## src/rtl/serial_byte_rx.sv

```systemverilog
// Serial frame receiver: start(0), 8 data bits LSB first, stop(1) on an idle-high line.
// Emits the assembled byte with a one-cycle valid strobe, or a one-cycle frame_err on a bad stop bit.
module serial_byte_rx #(
  parameter int BIT_CYCLES = 16
) (
  input  logic       clk,
  input  logic       rst,
  input  logic       rx,
  output logic [7:0] data,
  output logic       valid,
  output logic       frame_err,
  output logic       busy
);

  localparam int H  = BIT_CYCLES / 2;
  localparam int CW = $clog2(BIT_CYCLES);

  localparam logic [CW-1:0] HALF_LAST = CW'(H - 1);
  localparam logic [CW-1:0] BIT_LAST  = CW'(BIT_CYCLES - 1);
  localparam logic [CW-1:0] CYC_ONE   = CW'(1);

  localparam logic [1:0] IDLE  = 2'd0;
  localparam logic [1:0] START = 2'd1;
  localparam logic [1:0] DATA  = 2'd2;
  localparam logic [1:0] STOP  = 2'd3;

  logic [1:0]    state;
  logic [CW-1:0] cyc_cnt;
  logic [2:0]    bit_cnt;
  logic [7:0]    sh;
  logic          rx_q1;
  logic          rx_s;

  assign busy = (state != IDLE);

  // NOTE: all state uses non-blocking assignments so every flop samples pre-edge values,
  // which is what makes rx_q1 -> rx_s a true two-stage synchronizer.
  always_ff @(posedge clk) begin
    if (rst) begin
      rx_q1     <= 1'b1;
      rx_s      <= 1'b1;
      state     <= IDLE;
      cyc_cnt   <= '0;
      bit_cnt   <= '0;
      sh        <= '0;
      data      <= '0;
      valid     <= 1'b0;
      frame_err <= 1'b0;
    end else begin
      rx_q1     <= rx;
      rx_s      <= rx_q1;
      // Strobes default low so each fires for exactly the one cycle it is set.
      valid     <= 1'b0;
      frame_err <= 1'b0;

      case (state)
        IDLE: begin
          if (!rx_s) begin
            state   <= START;
            cyc_cnt <= '0;
          end
        end

        START: begin
          if (cyc_cnt == HALF_LAST) begin
            cyc_cnt <= '0;
            bit_cnt <= '0;
            // A start bit that is high again at its midpoint was only a glitch.
            state   <= rx_s ? IDLE : DATA;
          end else begin
            cyc_cnt <= cyc_cnt + CYC_ONE;
          end
        end

        DATA: begin
          if (cyc_cnt == BIT_LAST) begin
            sh      <= {rx_s, sh[7:1]};
            cyc_cnt <= '0;
            if (bit_cnt == 3'd7) begin
              state <= STOP;
            end else begin
              bit_cnt <= bit_cnt + 3'd1;
            end
          end else begin
            cyc_cnt <= cyc_cnt + CYC_ONE;
          end
        end

        STOP: begin
          if (cyc_cnt == BIT_LAST) begin
            cyc_cnt <= '0;
            state   <= IDLE;
            if (rx_s) begin
              data  <= sh;
              valid <= 1'b1;
            end else begin
              frame_err <= 1'b1;
            end
          end else begin
            cyc_cnt <= cyc_cnt + CYC_ONE;
          end
        end

        default: state <= IDLE;
      endcase
    end
  end

endmodule

```

## config.mk

```make
export PLATFORM = ihp-sg13g2
export DESIGN_NAME = serial_byte_rx
export DESIGN_NICKNAME = d
export VERILOG_FILES = /design/src/rtl/serial_byte_rx.sv
export SDC_FILE = /design/constraint.sdc
export NUM_CORES = 1
export LEC_CHECK = 0
export BUFFER_PORTS_ARGS = -buffer_cell sg13g2_buf_2
export CAP_MARGIN = 5
export CORE_UTILIZATION = 38
export CTS_CLUSTER_DIAMETER = 80
export DETAILED_ROUTE_END_ITERATION = 7
export PLACE_DENSITY = 0.56
export SLEW_MARGIN = 20
export SYNTH_ARGS = -nofsm -noshare
export SYNTH_HDL_FRONTEND = slang
export SYNTH_SLANG_ARGS = --single-unit
```

## constraint.sdc

```tcl
create_clock -name clk -period 1.6 [get_ports clk]
set_input_delay 0 -clock clk [delete_from_list [all_inputs] [get_ports clk]]
set_output_delay 0 -clock clk [all_outputs]
set_load 0.005 [all_outputs]
```

### After elaboration in Yosys (flattened, before gate mapping)

Cells that the tools add are included.

* multiplexer cells: 17
* $add $sub $neg: 2
* equality and inequality tests: 12
* bitwise operators: 2
* reduce and logical (&&, ||, !) cells: 9

Operators with widths (count)
* 2-bit two-way mux: 6
* 4-bit two-way mux: 3
* 2-bit inequality test, second input constant: 6
* 4-bit one-hot mux with 3 select lines: 1
* 3-bit two-way mux: 3
* 2-bit one-hot mux with 4 select lines: 1
* 3-bit one-hot mux with 2 select lines: 1
* 5-bit AND reduction: 1
* 4-bit by 1-bit adder with 4-bit output, second input constant: 1
* 2-bit equality test, second input constant: 2
* 4-bit by 3-bit equality test with 1-bit output, second input constant: 1
* 4-bit equality test, second input constant: 1
* 4-bit AND reduction: 1
* 2-bit nonzero test: 2
* 3-bit by 1-bit adder with 3-bit output, second input constant: 1
* 3-bit equality test, second input constant: 1
* 3-bit AND reduction: 1
* 3-bit OR reduction: 1
* 2-bit by 1-bit equality test with 1-bit output, second input constant: 1
* 2-bit logical NOT: 1
* 1-bit two-way mux: 2
* 1-bit NOT: 2
* 2-bit AND reduction: 1
* 2-bit OR reduction: 1

* register bits: 29
* input bits: 3

### Depth between registers and ports, before layout

Gate-level depths: netlist of run 1.

* depth in word-level cells: 4
* depth in mapped cells: 6
* depth with buffers taken out: 4

### Least setup slack after synthesis of run 1

Ideal clock, no wire load.

* path type: register to register
* start point: register cyc_cnt[2]
* end point: register sh[1]
* cell stages (with the launch flop): 7
* path buffers: 2
* library setup time: 126 ps
* arrival time: 807 ps
* slack: 667 ps
* path through: dfrbpq_1 nand3_1 buf_2 nor3_2 buf_8 nand2b_1 a21oi_1

* cells in the longest elaborated chain, start to end: 2

RTL lines
* start, declared: line 28 `logic [CW-1:0] cyc_cnt;`
* start signal, assigned: line 71 `cyc_cnt <= cyc_cnt + CYC_ONE;`
* start signal, assigned: line 85 `cyc_cnt <= cyc_cnt + CYC_ONE;`
* start signal, assigned: line 100 `cyc_cnt <= cyc_cnt + CYC_ONE;`
* 4-bit equality test: line 76 `if (cyc_cnt == BIT_LAST) begin`
* 2-bit AND reduction (no source line)
* end signal, assigned: line 77 `sh <= {rx_s, sh[7:1]};`
* end, declared: line 30 `logic [7:0] sh;`

No other way between the ends.
A chain may end at the register's enable or synchronous reset.

### Worst setup path in the final report of run 1

* start point: register cyc_cnt[0]
* end point: register sh[0]

The elaborated chain is that of the path after synthesis.

==> flow_metrics.env, run 1 <==
export IMPL_status="finished clean"
export IMPL_gr_total_overflow=0
export IMPL_use_metal4_pct=0
export IMPL_grt_max_degree=9
export IMPL_netlist_area_leader_share_pct=57.7
export IMPL_syn_inst=140
export IMPL_grt_busiest_layer="Metal2"
export IMPL_clk_path_buf_depth=2
export IMPL_vias=1043
export IMPL_wl_per_cell_microns=19.0
export IMPL_fin_skew_ns=0.00404
export IMPL_hold_slack_ns=0.285
export IMPL_worstPathArrival_ns=1.25
export IMPL_post_cts_resized=0
export IMPL_taps=0
export IMPL_slew_viol_final=0
export IMPL_drv_cap=0
export IMPL_first_iter_violations=68
export IMPL_ios=14
export IMPL_row_count=20
export IMPL_postSynthAreaPerCell_sq_um=17.6
export IMPL_p_leak_nw=204
export IMPL_route_detailed_drc=0
export IMPL_rr_worst_depth=5
export IMPL_grtUsagemetal3_pct=6.86
export IMPL_drv_fanout=0
export IMPL_cp_start_kind="register"
export IMPL_core_area_sq_mm=0.00606
export IMPL_nets=197
export IMPL_finish_utilization_pct=48.2
export IMPL_tightest_slew_ns=0.314
export IMPL_hold_end="rx_s"
export IMPL_grt_pass1_wl_mm=6.29
export IMPL_synth_distinct_cells=28
export IMPL_max_freq_mhz=856
export IMPL_cp_max_fo=8
export IMPL_via_per_inst=5.35
export IMPL_hpwl_mm=2.73
export IMPL_htreeDepth=3
export IMPL_clk_latency_ns=0.22
export IMPL_pre_cts_ws_ns=0.449
export IMPL_slew_headroom_pct=87.5
export IMPL_final_setup_tns_ns=0
export IMPL_finalSetupViolations=0
export IMPL_worstPathRequired_ns=1.68
export IMPL_yosysSeqAreaShare_pct=57.7
export IMPL_yosys_top_cells_area="dfrbpq_1 58%, nand2_1 8.0%, a21oi_1 7.7%"
export IMPL_wirelength_mm=3.71
export IMPL_synthesis_area_sq_mm=0.00246
export IMPL_worstSetupEndpointType="register"
export IMPL_grt_metal2_usage_pct=10.6
export IMPL_hold_violations=0
export IMPL_rrSetupSlack_ns=0.43
export IMPL_die_area_sq_mm=0.0133
export IMPL_ys_top_cells_by_count="29 x dfrbpq_1, 27 x nand2_1, 21 x a21oi_1, 10 x nand2b_1, 7 x nor2_1"
export IMPL_critical_path_class="reg2reg"
export IMPL_cts_buffers=9
export IMPL_die_x_microns=115
export IMPL_first_global_vias=1103
export IMPL_p_per_area_mw_per_mm2=479
export IMPL_portBuffers=13
export IMPL_floorplan_initialDensity_pct=40.6
export IMPL_drive_above_1_share_pct=13.8
export IMPL_worstHoldPathType="reg2reg"
export IMPL_postLayoutCellArea_sq_mm=0.00292
export IMPL_syn_to_final_growth_pct=18.7
export IMPL_place_congestion=0.468
export IMPL_setup_slack_ns=0.432
export IMPL_fin_crit_sh_pct=73.0
export IMPL_drtPass1Iterations=4
export IMPL_ys_ff_latch=29
export IMPL_rsz0062_at_grt="no"
export IMPL_grt_usage_pct=4.24
export IMPL_die_h_microns=115
export IMPL_synth_main_ff_cell="dfrbpq_1"
export IMPL_vdd_drop_max_mv=2.72
export IMPL_r2r_start="cyc_cnt[0]"
export IMPL_ant_nets=0
export IMPL_clkSinkCount=29
export IMPL_postPlaceCellArea_sq_mm=0.00274
export IMPL_r2r_end="sh[0]"
export IMPL_fill_cells=376
export IMPL_post_cts_repair_setup_buffers=0
export IMPL_yosys_warnings=1
export IMPL_yosysMostFrequentCell="dfrbpq_1"
export IMPL_synth_top_cell_by_area="dfrbpq_1"
export IMPL_cts_root_buf="buf_4"
export IMPL_postCtsHoldBufs=2
export IMPL_clk_pin_slew_ns=0.04
export IMPL_hold_start="rx_q1"
export IMPL_min_path_cells=1
export IMPL_cts_tree="built"
export IMPL_num_antenna_cells=0
export IMPL_grt_antenna_before_repair=0
export IMPL_finalCriticalPeriod_ns=1.17
[cells in the final DEF, fill, tap and decap left out]
master	synthesis	final
nor2b_1	1	1
dfrbpq_1	29	29
a221oi_1	2	2
or2_1	2	2
nand3_1	3	3
dlygate4sd3_1	0	2
nor3_2	2	2
nand2_2	1	1
buf_2	1	13
nand4_1	2	2
o21ai_1	3	3
or2_2	1	1
a21oi_1	21	21
buf_1	5	9
nand2b_1	10	10
nor4_1	2	2
nand2_1	27	27
nor3_1	5	5
buf_4	1	9
mux2_2	1	1
tiehi	1	29
nor2_1	7	7
and4_1	1	1
xnor2_1	2	2
and2_1	1	1
inv_1	2	5
a22oi_1	2	2
nand3b_1	3	3
[registers in the layout (all words and copies together) (netlist names)]
signal,count
data,8
sh,8
cyc_cnt,4
bit_cnt,3
state,2
frame_err,1
rx_q1,1
rx_s,1
valid,1
[critical path: stages (launching register included)]
cell and delay, ns:
dfrbpq_1 0.24, nand3_1 0.29, nor3_2 0.16, buf_1 0.18, nand2_1 0.09, a21oi_1 0.08
[logic make-up after synthesis]
logic type | Yosys count | synth area share [%]
xor+xnor | 2 | 1.18
mux | 1 | 0.811
compound gates | 28 | 10.9
buf+inv | 11 | 4.79
flops | 29 | 57.7
other cells | 1 | 0.295
simple gates | 68 | 24.3
[how the worst max path moves through the flow]
stage                           from  slack [ns]  cells after the start    end
after floorplan           cyc_cnt[2]        0.67                      6  sh[1]
after global placement    cyc_cnt[0]        0.49                      5  sh[5]
after detailed placement  cyc_cnt[0]        0.45                      5  sh[0]
after CTS                 cyc_cnt[0]        0.44                      5  sh[0]
after global routing      cyc_cnt[0]        0.30                      5  sh[4]
final                     cyc_cnt[0]        0.43                      5  sh[0]
[metal layers]
metal,routed length [microns],part of all wire (%)
Metal2,1950,53
Metal3,1680,45
Metal4,77,2.1
Metal5,0,0
[where the power goes]
group / total, W / switching, W / internal, W
logic: 0.0000323 / 0.0000219 / 0.0000104
clock network: 0.000382 / 0.000172 / 0.000211
registers: 0.000984 / 0.00000304 / 0.000981
[layout make-up]
type / count / area (sq um) / area share [%]
inverter: 2 / 10.9 / 0.373
timing repair buffer: 24 / 216 / 7.40
clock buffer: 9 / 131 / 4.47
multi-input combinational: 99 / 914 / 31.3
sequential: 29 / 1420 / 48.7
tie: 29 / 210 / 7.21
clock inverter: 3 / 16.3 / 0.559
[through the flow]
stage,total power [W],std cells
detailed placement,0.00102,181
global route,0.00145,195
finish,0.00140,195
global placement,0.00102,181
floorplan,0.00102,168
CTS,0.00141,195
No activity file was read; power rests on OpenSTA's default activity.
==> inputs of run 2 (changes only) <==
==> constraint.sdc (replaced) <==
create_clock -name clk -period 1.1 [get_ports clk]
set_input_delay 0 -clock clk [delete_from_list [all_inputs] [get_ports clk]]
set_output_delay 0 -clock clk [all_outputs]
set_load 0.005 [all_outputs]
==> run 2 against run 1 <==
  * Sequential share of layout area is 0.98 points lower
  * Die area stayed put
  * Clock skew about the same
  * Sequential power grew 45%
  * Critical path depth unchanged
  * Flip-flop and latch count did not move
  * Final cell count increased by 3.1%
  * Critical path type unchanged
==> flow_metrics.env, run 2 (synthesis gave the netlist of run 1 again) <==
export IMPL_status="finished clean"
export IMPL_p_seq_share_pct=70.4
export IMPL_dp_cells=185
export IMPL_row_count=20
export IMPL_vias=1076
export IMPL_fin_skew_ns=0.00433
export IMPL_portBuffers=13
export IMPL_wl_metal4_microns=142
export IMPL_hpwl_mm=2.79
export IMPL_tightest_slew_ns=0.193
export IMPL_die_x_microns=115
export IMPL_drive_above_1_share_pct=15.4
export IMPL_grt_pass1_wl_mm=6.36
export IMPL_wirelength_metal2_mm=1.98
export IMPL_grt_max_degree=9
export IMPL_p_per_area_mw_per_mm2=683
export IMPL_die_h_microns=115
export IMPL_fin_cells=201
export IMPL_wl_per_cell_microns=18.9
export IMPL_worstSetupEndpointType="register"
export IMPL_hold_violations=0
export IMPL_reg_top3="data: 8 flops, sh: 8 flops, cyc_cnt: 4 flops"
export IMPL_cts_root_buf="buf_4"
export IMPL_wirelength_mm=3.80
export IMPL_worstPathRequired_ns=1.19
export IMPL_first_iter_violations=57
export IMPL_finalCriticalPeriod_ns=1.00
export IMPL_p_comb_share_pct=2.3
export IMPL_mostFrequentLayoutCells="29 x dfrbpq_1, 29 x tiehi, 27 x nand2_1"
export IMPL_cts_buffers=9
export IMPL_num_antenna_cells=0
export IMPL_fin_crit_sh_pct=90.9
export IMPL_drtPass1Iterations=4
export IMPL_vdd_drop_max_mv=6.91
export IMPL_taps=0
export IMPL_ant_nets=0
export IMPL_clk_latency_ns=0.22
export IMPL_path_cells="and4_1 -> nand4_1 -> buf_1 -> nand2_1 -> a21oi_1"
export IMPL_clkSinkCount=29
export IMPL_ios=14
export IMPL_syn_to_final_growth_pct=21.1
export IMPL_slew_headroom_pct=92.3
export IMPL_nets=203
export IMPL_gr_total_overflow=0
export IMPL_htreeDepth=3
export IMPL_route_metal3_wl_mm=1.68
export IMPL_worstPathArrival_ns=1.09
export IMPL_cp_start_kind="register"
export IMPL_critical_path_class="reg2reg"
export IMPL_route_detailed_drc=0
export IMPL_cp_max_fo=8
export IMPL_p_leak_nw=201
export IMPL_finalSetupViolations=0
export IMPL_worstHoldPathType="reg2reg"
export IMPL_slew_viol_final=0
export IMPL_max_stage_delay_ns=0.24
export IMPL_grt_antenna_before_repair=0
export IMPL_clk_pin_slew_ns=0.04
export IMPL_place_congestion=0.470
export IMPL_floorplan_initialDensity_pct=40.6
export IMPL_p_switching_w=0.000285
export IMPL_rsz0062_at_grt="yes"
export IMPL_drv_fanout=0
export IMPL_clk_path_buf_depth=2
export IMPL_core_area_sq_mm=0.00606
export IMPL_first_global_vias=1091
export IMPL_switching_share_pct=14.0
export IMPL_finalPower_w=0.00203
export IMPL_via_per_inst=5.35
export IMPL_p_clk_share_pct=27.3
export IMPL_cp_slowest_cell="dfrbpq_1"
export IMPL_internal_power_w=0.00175
export IMPL_drv_cap=0
export IMPL_max_freq_mhz=1000
export IMPL_grt_usage_pct=4.44
export IMPL_die_area_sq_mm=0.0133
export IMPL_cts_tree="built"
[run 2: changes by cell type in the layout (fill, tap and decap cells not counted), sizes merged]
cell and delta:
buf +6
[run 2: per-layer routing]
metal | GRT usage (%) | part of all wire [%]
Metal2 | 11.2 | 52
Metal4 | 0.350 | 3.7
Metal3 | 6.79 | 44
Metal5 | 0 | 0
[run 2: cell type report]
| cell class | instances | area [sq um] |
|---|---|---|
| inverters | 2 | 10.9 |
| tie cells | 29 | 210 |
| fillers | 365 | 3080 |
| clock inverters | 3 | 16.3 |
| multi-input cells | 99 | 925 |
| flip-flops and latches | 29 | 1420 |
| repair buffers | 30 | 265 |
| clock buffers | 9 | 131 |
[run 2: repair_timing]
| action | CTS | global route |
|---|---|---|
| hold buffers | 2 | 0 |
| endpoints found under the setup margin | 0 | 9 |
| setup buffers | 0 | 2 |
| gates resized for setup | 0 | 3 |
| hold endpoints to repair | 3 | 0 |
[run 2: final timing paths]
path	from	end	slack, ns	cells after the start
setup reg to reg	cyc_cnt[0]	data[4]	0.10	5
setup / recovery	cyc_cnt[0]	data[4]	0.10	5
hold reg to reg	rx_q1	rx_s	0.28	1
hold / removal	rx_q1	rx_s	0.28	1
[run 2: stage by stage]
step | hold WS (ns) | util [%] | worst slack, ns | area [sq um] | TNS (ns)
6_report | 0.283 | 49.2 | 0.100 | 2980 | 0
5_1_grt | 0.295 | 49.2 | -0.000673 | 2980 | -0.000673
4_1_cts | 0.287 | 48.7 | 0.0134 | 2950 | 0
3_5_place_dp | 0.169 | 45.7 | 0.0271 | 2770 | 0
3_3_place_gp | 0.168 | 45.7 | 0.0735 | 2770 | 0
2_1_floorplan | 0.105 | - | 0.167 | 2660 | 0
[run 2: critical path, delay by kind of cell (launching register included)]
family	cells	cell delay (ns)
AND/OR/NAND/NOR	3	0.39
AO/OA/AOI/OAI	1	0.06
flip-flops	1	0.24
buffers and inverters	1	0.18
[run 2: power by group through the flow]
stage,combinational (W),clock (W),sequential (W)
after floorplan,0.0000340,0,0.00145
after global placement,0.0000405,0,0.00145
after detailed placement,0.0000412,0,0.00145
after CTS,0.0000456,0.000577,0.00143
after global routing,0.0000549,0.000627,0.00143
final,0.0000474,0.000554,0.00143
